File: src/rtl/aer_event_fifo.sv
// AER event FIFO: buffers event words from the pixel-array AER stage and hands them to the
// readout with a first-word-fall-through valid/ready interface. Events arriving while the
// buffer is full are dropped and flagged via a sticky overflow bit.
// Optional build macro AER_FIFO_DROP_CNT_EN adds a saturating 16-bit drop counter (drop_cnt_o).
module aer_event_fifo #(
    parameter int unsigned DATA_W   = 32,
    parameter int unsigned DEPTH    = 16,
    parameter int unsigned AFULL_TH = 12
) (
    input  logic                       clk_i,
    input  logic                       reset_i,
    input  logic                       evt_valid_i,
    input  logic [DATA_W-1:0]          evt_data_i,
    output logic                       out_valid_o,
    input  logic                       out_ready_i,
    output logic [DATA_W-1:0]          out_data_o,
    output logic [$clog2(DEPTH):0]     level_o,
    output logic                       full_o,
    output logic                       almost_full_o,
    output logic                       overflow_o,
    input  logic                       clear_ovf_i
`ifdef AER_FIFO_DROP_CNT_EN
    ,
    output logic [15:0]                drop_cnt_o
`endif
);

    localparam int unsigned AW = $clog2(DEPTH);
    localparam int unsigned PW = AW + 1;

    // Storage is intentionally not reset; out_data_o is only meaningful when out_valid_o=1.
    logic [DATA_W-1:0] mem_q [DEPTH];

    // Pointers carry an extra MSB wrap bit to tell full from empty.
    logic [PW-1:0] wr_ptr_q, wr_ptr_d;
    logic [PW-1:0] rd_ptr_q, rd_ptr_d;
    logic [PW-1:0] level_q, level_d;
    logic          full_q, full_d;
    logic          afull_q, afull_d;
    logic          ovf_q, ovf_d;

    logic empty;
    logic full_now;
    logic push;
    logic pop;
    logic drop;

    // Handshake decode from current pointers; a pop frees a slot for a same-cycle push.
    always_comb begin
        empty    = (wr_ptr_q == rd_ptr_q);
        full_now = (wr_ptr_q[AW-1:0] == rd_ptr_q[AW-1:0]) && (wr_ptr_q[AW] != rd_ptr_q[AW]);
        pop      = !empty && out_ready_i;
        push     = evt_valid_i && (!full_now || pop);
        drop     = evt_valid_i && full_now && !pop;
    end

    // Next-state pointers, occupancy flags and sticky overflow (drop beats clear).
    always_comb begin
        wr_ptr_d = wr_ptr_q;
        rd_ptr_d = rd_ptr_q;
        if (push) begin
            wr_ptr_d = wr_ptr_q + PW'(1);
        end
        if (pop) begin
            rd_ptr_d = rd_ptr_q + PW'(1);
        end
        level_d = wr_ptr_d - rd_ptr_d;
        full_d  = (level_d == PW'(DEPTH));
        afull_d = (level_d >= PW'(AFULL_TH));
        ovf_d   = ovf_q;
        if (drop) begin
            ovf_d = 1'b1;
        end else if (clear_ovf_i) begin
            ovf_d = 1'b0;
        end
    end

    // State registers with asynchronous active-high reset.
    always_ff @(posedge clk_i or posedge reset_i) begin
        if (reset_i) begin
            wr_ptr_q <= '0;
            rd_ptr_q <= '0;
            level_q  <= '0;
            full_q   <= 1'b0;
            afull_q  <= 1'b0;
            ovf_q    <= 1'b0;
        end else begin
            wr_ptr_q <= wr_ptr_d;
            rd_ptr_q <= rd_ptr_d;
            level_q  <= level_d;
            full_q   <= full_d;
            afull_q  <= afull_d;
            ovf_q    <= ovf_d;
        end
    end

    // Event storage write on accepted push.
    always_ff @(posedge clk_i) begin
        if (push) begin
            mem_q[wr_ptr_q[AW-1:0]] <= evt_data_i;
        end
    end

    // Output drive: head entry read combinationally (no bypass when empty).
    always_comb begin
        out_valid_o   = !empty;
        out_data_o    = mem_q[rd_ptr_q[AW-1:0]];
        level_o       = level_q;
        full_o        = full_q;
        almost_full_o = afull_q;
        overflow_o    = ovf_q;
    end

`ifdef AER_FIFO_DROP_CNT_EN
    logic [15:0] drop_cnt_q, drop_cnt_d;

    // Saturating drop count; a drop coinciding with a clear leaves a count of one.
    always_comb begin
        drop_cnt_d = drop_cnt_q;
        if (clear_ovf_i) begin
            drop_cnt_d = drop ? 16'd1 : 16'd0;
        end else if (drop && (drop_cnt_q != 16'hFFFF)) begin
            drop_cnt_d = drop_cnt_q + 16'd1;
        end
    end

    // Drop counter register.
    always_ff @(posedge clk_i or posedge reset_i) begin
        if (reset_i) begin
            drop_cnt_q <= '0;
        end else begin
            drop_cnt_q <= drop_cnt_d;
        end
    end

    assign drop_cnt_o = drop_cnt_q;
`endif

endmodule

File: config.mk
export PLATFORM = asap7
export DESIGN_NAME = aer_event_fifo
export DESIGN_NICKNAME = d
export VERILOG_FILES = /design/src/rtl/aer_event_fifo.sv
export SDC_FILE = /design/constraint.sdc
export NUM_CORES = 1
export LEC_CHECK = 0
export CAP_MARGIN = 20
export CELL_PAD_IN_SITES_DETAIL_PLACEMENT = 0
export CELL_PAD_IN_SITES_GLOBAL_PLACEMENT = 1
export CORE_MARGIN = 1
export CORE_UTILIZATION = 47
export CORNER = TC
export DETAILED_ROUTE_END_ITERATION = 10
export DONT_BUFFER_PORTS = 1
export GPL_TIMING_DRIVEN = 1
export PLACE_DENSITY = 0.73
export SLEW_MARGIN = 25
export SYNTH_ARGS = -nofsm -noshare
export SYNTH_HDL_FRONTEND = slang
export SYNTH_SLANG_ARGS = --single-unit
File: constraint.sdc
# times in ps, capacitances in fF
create_clock -name clk_i -period 850 [get_ports clk_i]
set_input_delay 42.5 -clock clk_i [delete_from_list [all_inputs] [get_ports clk_i]]
set_output_delay 42.5 -clock clk_i [all_outputs]
set_load 1 [all_outputs]
Yosys cells after proc, flatten, opt, wreduce, memory -nomap -nowiden
Memories as Yosys holds them, arrays and structs flattened.
Index checks and enable logic that the tools add are counted.
Operators by class
  $lt $le $gt $ge: 1
  reductions and logical operators: 10
  multiplexer cells: 6
  equal/unequal tests: 4
  add/subtract/negate cells: 3
Operators by type and width (number)
  $add A5 B1 Y5 const B: 2
  $mux W5: 2
  $eq A5 B5 Y1: 1
  $eq A5 B5 Y1 const B: 1
  $ge A5 B4 Y1 const B: 1
  $logic_and A1 B1 Y1: 5
  $sub A5 B5 Y5: 1
  $eq A4 B4 Y1: 1
  $mux W1: 4
  $logic_not A1 Y1: 3
  $reduce_bool A2 Y1: 1
  $logic_or A1 B1 Y1: 1
  $ne A1 B1 Y1: 1
Storage, ports and cells
  bits in registers: 18
  word-level logic and storage cells: 31
  output and inout bits: 41
  input bits: 37
  memories: 1
  RAM bits: 512
Memories
  mem_q: depth 16, bits a word 32, read ports 1, clocked after memory_dff 0, write ports 1, RTL line 32  | logic [DATA_W-1:0] mem_q [DEPTH];

Logic depth before layout (Yosys ltp)
Gate-level depths: netlist of the first run.
  depth in word-level cells: 8
  depth in mapped cells: 11
  depth with buffers taken out: 9

Worst setup path after synthesis of the first run
OpenSTA, ideal clock, no wires.
  path kind: reg-to-reg
  from: register wr_ptr_q[0]
  to: register full_q, in the netlist full_o
  period minus slack after synthesis: 413.7 ps
  setup slack: 436.3 ps
  arrival time: 391.6 ps
  path buffers: 2
  cell stages (with the launch flop): 12
  cells stage by stage: DFFASRHQNx1 -> BUFx6f -> XOR2x1 -> OR5x1 -> BUFx6f -> AND2x2 -> XNOR2x1 -> FAx1 -> MAJx2 -> MAJx2 -> XNOR2x1 -> AND5x2
Between the ends
  cells in the longest elaborated chain, start to end: 8
RTL lines
  start: declaration: RTL line 35  | logic [PW-1:0] wr_ptr_q, wr_ptr_d;
  start signal: assignment: RTL line 88  | wr_ptr_q <= wr_ptr_d;
  $eq A5 B5 Y1 *: RTL line 50  | empty = (wr_ptr_q == rd_ptr_q);
  $logic_not A1 Y1 *
  via out_valid_o: RTL line 14  | output logic out_valid_o,
  $logic_and A1 B1 Y1 *: RTL line 52  | pop = !empty && out_ready_i;
  $logic_or A1 B1 Y1: RTL line 53  | push = evt_valid_i && (!full_now || pop);
  $logic_and A1 B1 Y1: RTL line 53
  $mux W5: RTL line 61  | if (push) begin
  $sub A5 B5 Y5 *: RTL line 67  | level_d = wr_ptr_d - rd_ptr_d;
  via level_d[4]: RTL line 37  | logic [PW-1:0] level_q, level_d;
  $eq A5 B5 Y1 *: RTL line 68  | full_d = (level_d == PW'(DEPTH));
  via full_d: RTL line 38  | logic full_q, full_d;
  end signal: assignment: RTL line 91  | full_q <= full_d;
  end: declaration: RTL line 38
Mark *: on every way through the listed nets, which the timed path passes. The rest lies on a longest branch.
A chain may end at the register's enable or synchronous reset.

Final worst setup path of the first run
  from: register rd_ptr_q[1]
  to: output port out_data_o[11]
Between the ends
  cells in the longest elaborated chain, start to end: 1
RTL lines
  start: declaration: RTL line 36  | logic [PW-1:0] rd_ptr_q, rd_ptr_d;
  start signal: assignment: RTL line 89  | rd_ptr_q <= rd_ptr_d;
  $mem_v2 Z16 W32
  end: declaration: RTL line 16  | output logic [DATA_W-1:0] out_data_o,
Every way passes these cells.

==> qor.yml, run 1 <==
run_status:
  outcome: "finished clean"
clock_tree:
  path_clk_slew_ps: 22
  cts_root_buf: "BUFx8"
  clock_path_buffers: 3
  h-tree-depth: 1
  clk_latency_ps: 106
  cts_buffers: 30
  ctsResizeCount: 0
  cts_sinks: 530
  cts_tree: "built"
placement:
  portBuffers: 0
  place_hpwl_um: 4387
  gp_congestion: 0.5344
  pre_cts_slack_ps: 315.4
finish:
  antenna_cells: 0
  area_delta_synth_final_pct: 5.576
  multi_input_comb_area_sq_um: 178.2
  layout_commonest_cell: "AO21x1"
  fill_cells: 3819
  drive_gt1_share_pct: 21.81
  nets: 2854
  final_cell_mix: "AO21x1, NOR2x1, DFFHQNx1"
  regArea_sq_um: 156.1
sta:
  fmax_mhz: 1605
  finalCriticalPeriod_ps: 623.1
  max-slew-margin-rel_pct: 29.23
  finalSetupViolations: 0
  drv_slew: 0
  hold_viol_final: 0
  rsz0062_at_grt: "no"
  setup_slack_ps: 226.9
  setup-tns-final_ps: 0
  clock_skew_ps: 13.66
  max_slew.worst_pin.slew_ps: 226.5
  fin_crit_sh_pct: 73.30
detailed_routing:
  avgRoutedWirePerCell_um: 2.555
  vias_per_cell: 7.646
  drtAntennaViolNets: 0
  vias: 23635
  first_pass_iters: 4
  drc: 0
  routed_wl_um: 7899
  drt_iter0_markers: 502
synth:
  synth_cell_types: 32
  avgSynthCellArea_sq_um: 0.1258
  synth_area_sq_um: 356.7
  ys.warnings.count: 1
  ys_ff_latch: 530
  seq_area_frac_synth_pct: 43.77
  synthCells: 2836
power:
  powerDensity_nw_per_um2: 11730
  ir_drop_mv: 5.062
  leakage_nw: 301.4
worst_setup_path:
  worstSetupStartpointType: "register"
  crit_path_max_fanout: 78
  crit_type: "register to output port"
  critical_path_arrival_ps: 581
  crit_required_ps: 808
  worstSetupEndpointType: "output port"
floorplanning:
  core_area_sq_um: 749.5
  rows: 101
  die_y_um: 29.55
  initial_utilization_pct: 47.58
  fp.dieW_um: 29.55
  die_area_sq_um: 873.0
  pin_count: 78
grt:
  gr-usage-m2_pct: 26.06
  grt_max_degree: 150
  use_m3_pct: 23.19
  use_m4_pct: 1.342
  grt_usage_pct: 10.70
  grt_pass1_vias: 21336
  grt-ovfl-total: 0
  grt_pass1_wl_um: 11910
  top_usage_layer: "M2"
hold_path:
  min_path_type: "input port to register"
run:
  max_cap_violations: 0
==> worst max-delay path: stages, from the launching register on <==
cell         delay, ps
DFFASRHQNx1        121
INVx4              103
BUFx3               84
OA211x2             65
OR3x1               29
AO21x1              22
OA21x2              22
==> per-stage QoR <==
stage	area, sq um	utilization [%]	cells	hold slack (ps)	power, W
floorplan	357.4	-	2853	39.10	0.003617
global placement	349.3	46.60	2883	39.55	0.003794
detailed placement	350.1	46.71	2887	39.56	0.003810
CTS	372.4	49.68	3076	0.1959	0.004401
global route	376.5	50.24	3091	1.072	0.004575
finish	376.5	50.24	3091	4.043	0.004416
==> power by group <==
| group | switching [W] | internal, W | total, W |
|---|---|---|---|
| clock network | 0.000264 | 0.000291 | 0.000555 |
| registers | 0.000280 | 0.00147 | 0.00175 |
| logic | 0.000945 | 0.00117 | 0.00211 |
==> metal layers <==
metal,vias to the layer above,wire (um)
M2,13262,3280
M3,1018,3973
M5,0,117
M1,9252,-
M6,0,0
M7,-,0
M4,103,528
==> worst paths after layout <==
| check | slack (ps) | from | depth (start not counted) | endpoint |
|---|---|---|---|---|
| setup / recovery | 227 | rd_ptr_q[1] | 6 | out_data_o[11] |
| hold / removal | 4 | evt_data_i[31] | 3 | mem_q[3][31] |
| setup reg to reg | 302 | rd_ptr_q[1] | 9 | mem_q[11][13] |
| hold reg to reg | 70 | mem_q[14][1] | 2 | mem_q[14][1] |
| max in group asynchronous | 800 | reset_i | 6 | wr_ptr_q[0] |
| min in group asynchronous | 15 | reset_i | 6 | overflow_o |
==> final cells by class <==
class / count / share of cell area (%)
Clock buffer: 45 / 3.098
Inverter: 83 / 0.9990
Tie cell: 18 / 0.2091
Sequential cell: 530 / 41.46
Tap cell: 253 / 1.959
Timing Repair Buffer: 183 / 4.728
Clock inverter: 9 / 0.2091
Multi-Input combinational cell: 1970 / 47.34
==> synth_stat cells <==
library cell	n	area [sq um]
AO21x1	879	76.89
OR4x1	1	0.1021
XNOR2x1	4	0.6998
BUFx6f	3	0.4374
NAND2x1	116	10.15
INVx2	1	0.05832
BUFx2	248	18.08
XOR2x1	1	0.1750
FAx1	1	0.2041
AOI21x1	5	0.5832
TIEHIx1	1	0.04374
INVx1	82	3.587
OA211x2	60	6.998
XNOR2x2	10	1.604
OR3x1	30	2.624
AND5x2	1	0.2916
DFFHQNx1	512	149.3
XOR2x2	9	1.443
AND2x2	255	22.31
OR5x1	1	0.1166
AND3x1	10	0.8748
OA21x2	35	3.572
OAI21x1	30	3.499
NOR2x1	514	44.96
DFFASRHQNx1	18	6.823
AND3x2	1	0.1021
AND5x1	1	0.1166
AO211x2	1	0.2333
NOR2x2	1	0.1458
BUFx3	1	0.08748
MAJx2	3	0.3937
OA22x2	1	0.1458
==> cell families after synthesis <==
| group | after synthesis | synth area share (%) |
|---|---|---|
| xor+xnor | 24 | 1.100 |
| fa+ha+maj | 4 | 0.1676 |
| compound gates | 1011 | 25.77 |
| buf+inv | 335 | 6.238 |
| simple gates | 931 | 22.93 |
| other cells | 1 | 0.01226 |
| flops | 530 | 43.77 |
==> registers in the layout (all words and copies together) (netlist names) <==
name	flops
mem_q	512
level_o	5
rd_ptr_q	5
wr_ptr_q	5
almost_full_o	1
full_o	1
overflow_o	1
==> what timing repair did <==
item / in CTS / in global routing
hold buffers: 135 / 0
setup buffers: 0 / 0
hold endpoints to repair: 541 / 0
Power figures use the tool's default switching activity.
==> inputs of run 2 (changes only) <==
CORE_UTILIZATION = 46   (was 47)
PLACE_DENSITY = 0.74   (was 0.73)
clock period = 530 ps   (was 850 ps; I/O delays follow)
==> run 2 against run 1 <==
  * The flow now finishes with violations (setup timing)
  * Clock skew fell by 1.6 ps
  * Sequential share of layout area fell by 0.82 points
  * Power rose by 63%
  * Die area rose by 2.0%
  * Core utilization fell by 0.078 points
  * Largest cell class unchanged
  * Largest power group unchanged
==> qor.yml, run 2 (same netlist as run 1, synthesis figures left out) <==
run_status:
  outcome: "finished with violations"  # was finished clean
  violations: "setup timing"
worst_setup_path:
  crit_required_ps: 503  # was 808 ps
  cpPeakStageDelay_ps: 71  # was 121 ps
  regToRegStartpoint: "rd_ptr_q[1]"  # unchanged
  crit_chain: "BUFx10 -> BUFx12f -> BUFx16f -> BUFx3 -> OA211x2 -> OR3x1 -> AO21x1 -> OA21x2"  # was INVx4 -> BUFx3 -> OA211x2 -> OR3x1 -> AO21x1 -> OA21x2
  startpoint: "rd_ptr_q[0]"  # was rd_ptr_q[1]
  worstSetupEndpointType: "output port"  # unchanged
  critical_path_arrival_ps: 548  # was 581 ps
  cp_num_buf_inv: 4  # was 2
  cp_slowest_cell: "DFFASRHQNx1"  # unchanged
  cp_top_family: "buffers and inverters"  # unchanged
  crit_type: "register to output port"  # unchanged
  crit_path_max_fanout: 74  # was 78
  worstSetupStartpointType: "register"  # unchanged
sta:
  max-slew-margin-rel_pct: 7.913  # was 29.23%
  max_slew.worst_pin.slew_ps: 294.7  # was 226.5 ps
  finalSetupViolations: 15  # was 0
  fin_crit_sh_pct: 108.4
  clock_skew_ps: 12.07  # was 13.66 ps
  fmax_mhz: 1741
  drv_slew: 0  # unchanged
  finalCriticalPeriod_ps: 574.5
  setup_slack_ps: -44.54  # was 226.9 ps
  hold_viol_final: 0  # unchanged
  holdWs_ps: 3.743  # was 4.043 ps
finish:
  area_delta_synth_final_pct: 7.710  # was 5.576%
  layout_commonest_cell: "AO21x1"  # unchanged
  final_cell_mix: "AO21x1, NOR2x1, DFFHQNx1"  # unchanged
  drive_gt1_share_pct: 24.03  # was 21.81%
  antenna_cells: 0  # unchanged
  fill_cells: 3902  # was 3,819
  nets: 2935  # was 2,854
  largest_reg_flops: 512  # unchanged
detailed_routing:
  routed_wl_um: 8242  # was 7899 um
  drtAntennaViolNets: 0  # unchanged
  vias: 24260  # was 23,635
  avgRoutedWirePerCell_um: 2.594  # was 2.555 um
  first_pass_iters: 4  # unchanged
  drt_iter0_markers: 470  # was 502
  wl_m3_um: 4147  # was 3973 um
  dr_wl_m4_um: 641  # was 528 um
  drc: 0  # unchanged
  drt-m2-wl_um: 3304  # was 3280 um
  vias_per_cell: 7.636  # was 7.646
floorplanning:
  fp.dieW_um: 29.84  # was 29.55 um
  initial_utilization_pct: 46.57  # was 47.58%
  rows: 102  # was 101
  die_y_um: 29.84  # was 29.55 um
  die_area_sq_um: 890.7  # was 873.0 sq um
  pin_count: 78  # unchanged
  core_area_sq_um: 765.9  # was 749.5 sq um
placement:
  gp_congestion: 0.5466  # was 0.5344
  place_hpwl_um: 4456  # was 4387 um
  portBuffers: 0  # unchanged
  pre_cts_slack_ps: 76.16  # was 315.4 ps
power:
  switching_share_pct: 33.63  # was 33.72%
  p_comb_share_pct: 48.6  # was 47.9%
  ir_drop_mv: 7.619  # was 5.062 mV
  p_sw_w: 0.002419  # was 0.001489 W
  powerDensity_nw_per_um2: 18730  # was 11,730 nW/um^2
  leakage_nw: 308.4  # was 301.4 nW
  p_int_w: 0.004774  # was 0.002927 W
  power_frac_clock_pct: 12.5  # was 12.6%
  pwr-share-seq_pct: 38.9  # was 39.6%
grt:
  grt_pass1_wl_um: 12160  # was 11,910 um
  grt_max_degree: 163  # was 150
  grt_pass1_vias: 21631  # was 21,336
  grt-ovfl-total: 0  # unchanged
  grt_usage_pct: 10.65  # was 10.70%
clock_tree:
  cts_sinks: 530  # unchanged
  cts_buffers: 30  # unchanged
  path_clk_slew_ps: 19  # was 22 ps
  cts_tree: "built"  # unchanged
  h-tree-depth: 1  # unchanged
  clk_latency_ps: 104  # was 106 ps
  clock_path_buffers: 3  # unchanged
  cts_root_buf: "BUFx8"  # unchanged
hold_path:
  min-delay-start: "evt_data_i[5]"  # was evt_data_i[31]
  min_path_type: "input port to register"  # unchanged
run:
  max_cap_violations: 0  # unchanged
run 2: changes by cell type in the layout (fill, tap and decap cells not counted), moves of 3 or more:
cell,before,now
AND2x4,0,3
BUFx6f,11,24
BUFx2,137,206
AND2x2,255,252
BUFx4f,5,8
run 2: path summary, 6_finish.rpt:
kind	to	slack, ps	cells past startpoint
min reg2reg	mem_q[2][18]	69	2
max	out_data_o[2]	-45	8
max in group asynchronous	wr_ptr_q[4]	448	8
min in group asynchronous	wr_ptr_q[2]	15	7
min	mem_q[0][5]	4	4
max reg2reg	mem_q[11][19]	73	9
run 2: tightest hold or removal path: stages:
cell,delay (ps)
BUFx2,15
BUFx2,17
BUFx2,34
AO21x1,29
run 2: metrics by stage:
step	utilization (%)	std cells	TNS, ps	cell area, sq um	power [W]
2_1_floorplan	-	2853	0	357.4	0.005800
3_3_place_gp	46.03	2906	0	352.5	0.006093
3_5_place_dp	46.03	2906	0	352.5	0.006120
4_1_cts	49.65	3164	0	380.3	0.007100
5_1_grt	50.16	3177	-540.8	384.2	0.007438
6_report	50.16	3177	-519.0	384.2	0.007194
run 2: repair_timing:
action                                 CTS  global route
hold buffers                           202             0
endpoints found under the hold margin  543             0
setup endpoints to repair                3            19
cloned                                   0            10
setup buffers                            0             2
pin swaps                                0             1
resized for setup                        2            19
run 2: final cells by class:
type | count | area (sq um) | share of cell area [%]
clock inverter | 8 | 0.8894 | 0.2315
timing repair buffer | 264 | 24.61 | 6.407
tap | 256 | 7.465 | 1.943
multi-input combinational | 1970 | 178.4 | 46.44
clock buffer | 48 | 12.07 | 3.143
inverter | 83 | 3.791 | 0.9868
sequential | 530 | 156.1 | 40.64
tie | 18 | 0.7873 | 0.2049
run 2: power by group through the flow:
stage                     Combinational [W]  Clock [W]  Sequential (W)
final                               0.00349   0.000903         0.00280
after detailed placement            0.00328          0         0.00284
after floorplan                     0.00301          0         0.00279
after global routing                0.00366   0.000944         0.00283
after global placement              0.00326          0         0.00283
after CTS                           0.00339   0.000911         0.00280
run 2: routing by layer:
| layer | part of all wire [%] | GRT usage (%) | up-vias |
|---|---|---|---|
| M2 | 40 | 25.16 | 13538 |
| M5 | 1.8 | 1.238 | 0 |
| M6 | 0 | 0 | 0 |
| M4 | 7.8 | 1.788 | 120 |
| M3 | 50 | 23.23 | 1185 |
| M7 | 0 | 0 | - |
| M1 | - | - | 9417 |
==> inputs of run 3 (changes only) <==
GPL_TIMING_DRIVEN = 0   (was 1)
==> run 3 against run 2 <==
  * The run now ends clean
  * Clock-buffer cell count is 1 lower
  * Sequential power hardly changed
  * Clock power is 5.8% lower
  * Clock skew is 0.95 ps lower
  * Power is 1.5% higher
  * First-iteration DRC count is 10% higher
  * Sequential share of layout area is 0.82 points lower
  * Wire length is 17% higher
  * Cell count is 6.2% higher
  * Critical endpoint is now out_data_o[21]
  * Largest power group unchanged
==> qor.yml, run 3 (same netlist as run 1, synthesis figures left out) <==
run_status:
  outcome: "finished clean"  # was finished with violations
power:
  power_frac_clock_pct: 11.6  # was 12.5%
  pwr-share-seq_pct: 38.3  # was 38.9%
  p_sw_w: 0.002569  # was 0.002419 W
  ir_drop_mv: 5.863  # was 7.619 mV
  p_comb_share_pct: 50.1  # was 48.6%
  switching_share_pct: 35.17  # was 33.63%
  leakage_nw: 312.5  # was 308.4 nW
  powerDensity_nw_per_um2: 18630  # was 18,730 nW/um^2
  p_int_w: 0.004735  # was 0.004774 W
detailed_routing:
  wl_m3_um: 4880  # was 4147 um
  drt-m2-wl_um: 3857  # was 3304 um
  drtAntennaViolNets: 0  # unchanged
  vias: 26187  # was 24,260
  drc: 0  # unchanged
  routed_wl_um: 9684  # was 8242 um
  avgRoutedWirePerCell_um: 2.869  # was 2.594 um
  vias_per_cell: 7.759  # was 7.636
  first_pass_iters: 4  # unchanged
  dr_wl_m4_um: 758  # was 641 um
  drt_iter0_markers: 518  # was 470
hold_path:
  min_path_type: "input port to register"  # unchanged
clock_tree:
  cts_sinks: 530  # unchanged
  path_clk_slew_ps: 16  # was 19 ps
  cts_tree: "built"  # unchanged
  cts_root_buf: "BUFx8"  # unchanged
  clk_latency_ps: 104  # about the same
  cts_buffers: 30  # unchanged
  clock_path_buffers: 3  # unchanged
  postCtsSetupBuffers: 0  # unchanged
  h-tree-depth: 1  # unchanged
worst_setup_path:
  worstSetupEndpointType: "output port"  # unchanged
  crit_path_max_fanout: 10  # was 74
  critical_path_arrival_ps: 476  # was 548 ps
  crit_required_ps: 503  # about the same
  worstSetupStartpointType: "register"  # unchanged
  crit_type: "register to output port"  # unchanged
floorplanning:
  die_area_sq_um: 890.7  # unchanged
  initial_utilization_pct: 46.57  # unchanged
  core_area_sq_um: 765.9  # unchanged
  die_y_um: 29.84  # unchanged
  rows: 102  # unchanged
  pin_count: 78  # unchanged
  fp.dieW_um: 29.84  # unchanged
sta:
  clock_skew_ps: 11.13  # was 12.07 ps
  finalSetupViolations: 0  # was 15
  fmax_mhz: 1992  # was 1741 MHz
  drv_slew: 0  # unchanged
  finalCriticalPeriod_ps: 502.1  # was 574.5 ps
  max-slew-margin-rel_pct: 69.66  # was 7.913%
  max_slew.worst_pin.slew_ps: 97.10  # was 294.7 ps
  hold_viol_final: 0  # unchanged
  rsz0062_at_grt: "no"
  fin_crit_sh_pct: 94.73  # was 108.4%
  setup-tns-final_ps: 0  # was -519.0 ps
grt:
  grt_pass1_vias: 23189  # was 21,631
  grt_usage_pct: 12.78  # was 10.65%
  grt_max_degree: 23  # was 163
  grt_pass1_wl_um: 13990  # was 12,160 um
  grt-ovfl-total: 0  # unchanged
finish:
  layout_commonest_cell: "AO21x1"  # unchanged
  antenna_cells: 0  # unchanged
  fill_cells: 4054  # was 3,902
  design_area_sq_um: 392.1  # was 384.2 sq um
  final_cell_mix: "AO21x1, NOR2x1, DFFHQNx1"  # unchanged
  largest_reg_flops: 512  # unchanged
  area_delta_synth_final_pct: 9.934  # was 7.710%
  drive_gt1_share_pct: 28.76  # was 24.03%
  nets: 3139  # was 2,935
placement:
  place_area_sq_um: 364.9  # was 352.5 sq um
  portBuffers: 0  # unchanged
  place_hpwl_um: 7125  # was 4456 um
  gp_congestion: 0.5951  # was 0.5466
run:
  max_cap_violations: 0  # unchanged
## run 3: changes by cell type in the layout (fill, tap and decap cells not counted), moves of 4 or more
cell     delta
BUFx6f     -21
BUFx10      -5
BUFx4f      -4
BUFx2     +267
BUFx12f     -7
BUFx16f     -4
BUFx3      -19
## run 3: worst paths after layout
check / startpoint / to / slack (ps) / depth (start not counted)
setup reg to reg: wr_ptr_q[2] / full_o / 91 / 10
setup / recovery: rd_ptr_q[1] / out_data_o[21] / 28 / 8
max in group asynchronous: reset_i / full_o / 478 / 7
hold / removal: evt_valid_i / wr_ptr_q[1] / 7 / 5
hold reg to reg: mem_q[10][9] / mem_q[10][9] / 71 / 2
min in group asynchronous: reset_i / rd_ptr_q[4] / 19 / 7
## run 3: power by group through the flow
stage	clock (W)	sequential (W)	combinational, W
floorplan	0	0.00279	0.00301
global placement	0	0.00283	0.00349
detailed placement	0	0.00284	0.00351
CTS	0.000854	0.00280	0.00364
global route	0.000886	0.00283	0.00381
finish	0.000851	0.00280	0.00366
## run 3: worst max-delay path: stages (launching register included)
cell and delay (ps):
DFFASRHQNx1 72, BUFx2 45, INVx2 38, BUFx2 52
BUFx2 52, NAND2x1 25, AO21x1 23, AO21x1 20
OA21x2 27
## run 3: repair_timing
action / CTS / global route
setup endpoints to repair: 0 / 10
resized for setup: 0 / 1
endpoints found under the hold margin: 544 / 3
hold buffers: 215 / 1
## run 3: layer usage
layer / vias up / share of wire [%] / global-route usage [%]
M3: 1472 / 50 / 27.65
M7: - / 0 / 0
M2: 14768 / 40 / 30.24
M6: 0 / 0.031 / 0
M5: 2 / 1.9 / 1.682
M1: 9821 / - / -
M4: 124 / 7.8 / 2.162
## run 3: layout make-up
class	instances	area, sq um	share of cell area (%)
clock inverter	3	0.2187	0.05578
tap	256	7.465	1.904
tie	18	0.7873	0.2008
inverter	83	3.660	0.9334
sequential	530	156.1	39.82
clock buffer	47	11.24	2.867
timing repair buffer	216	15.75	4.016
buffer	252	18.60	4.745
multi-input combinational	1970	178.2	45.46
## run 3: per-stage QoR
step,util (%),cells,total power (W),hold WS (ps),worst slack [ps]
after floorplan,-,2853,0.005800,23.10,116.3
after global placement,47.64,3109,0.006317,23.72,90.80
after detailed placement,47.64,3109,0.006351,24.24,84.79
after CTS,51.18,3374,0.007295,0.4831,1.257
after global routing,51.19,3375,0.007526,2.900,12.75
final,51.19,3375,0.007304,7.189,27.94
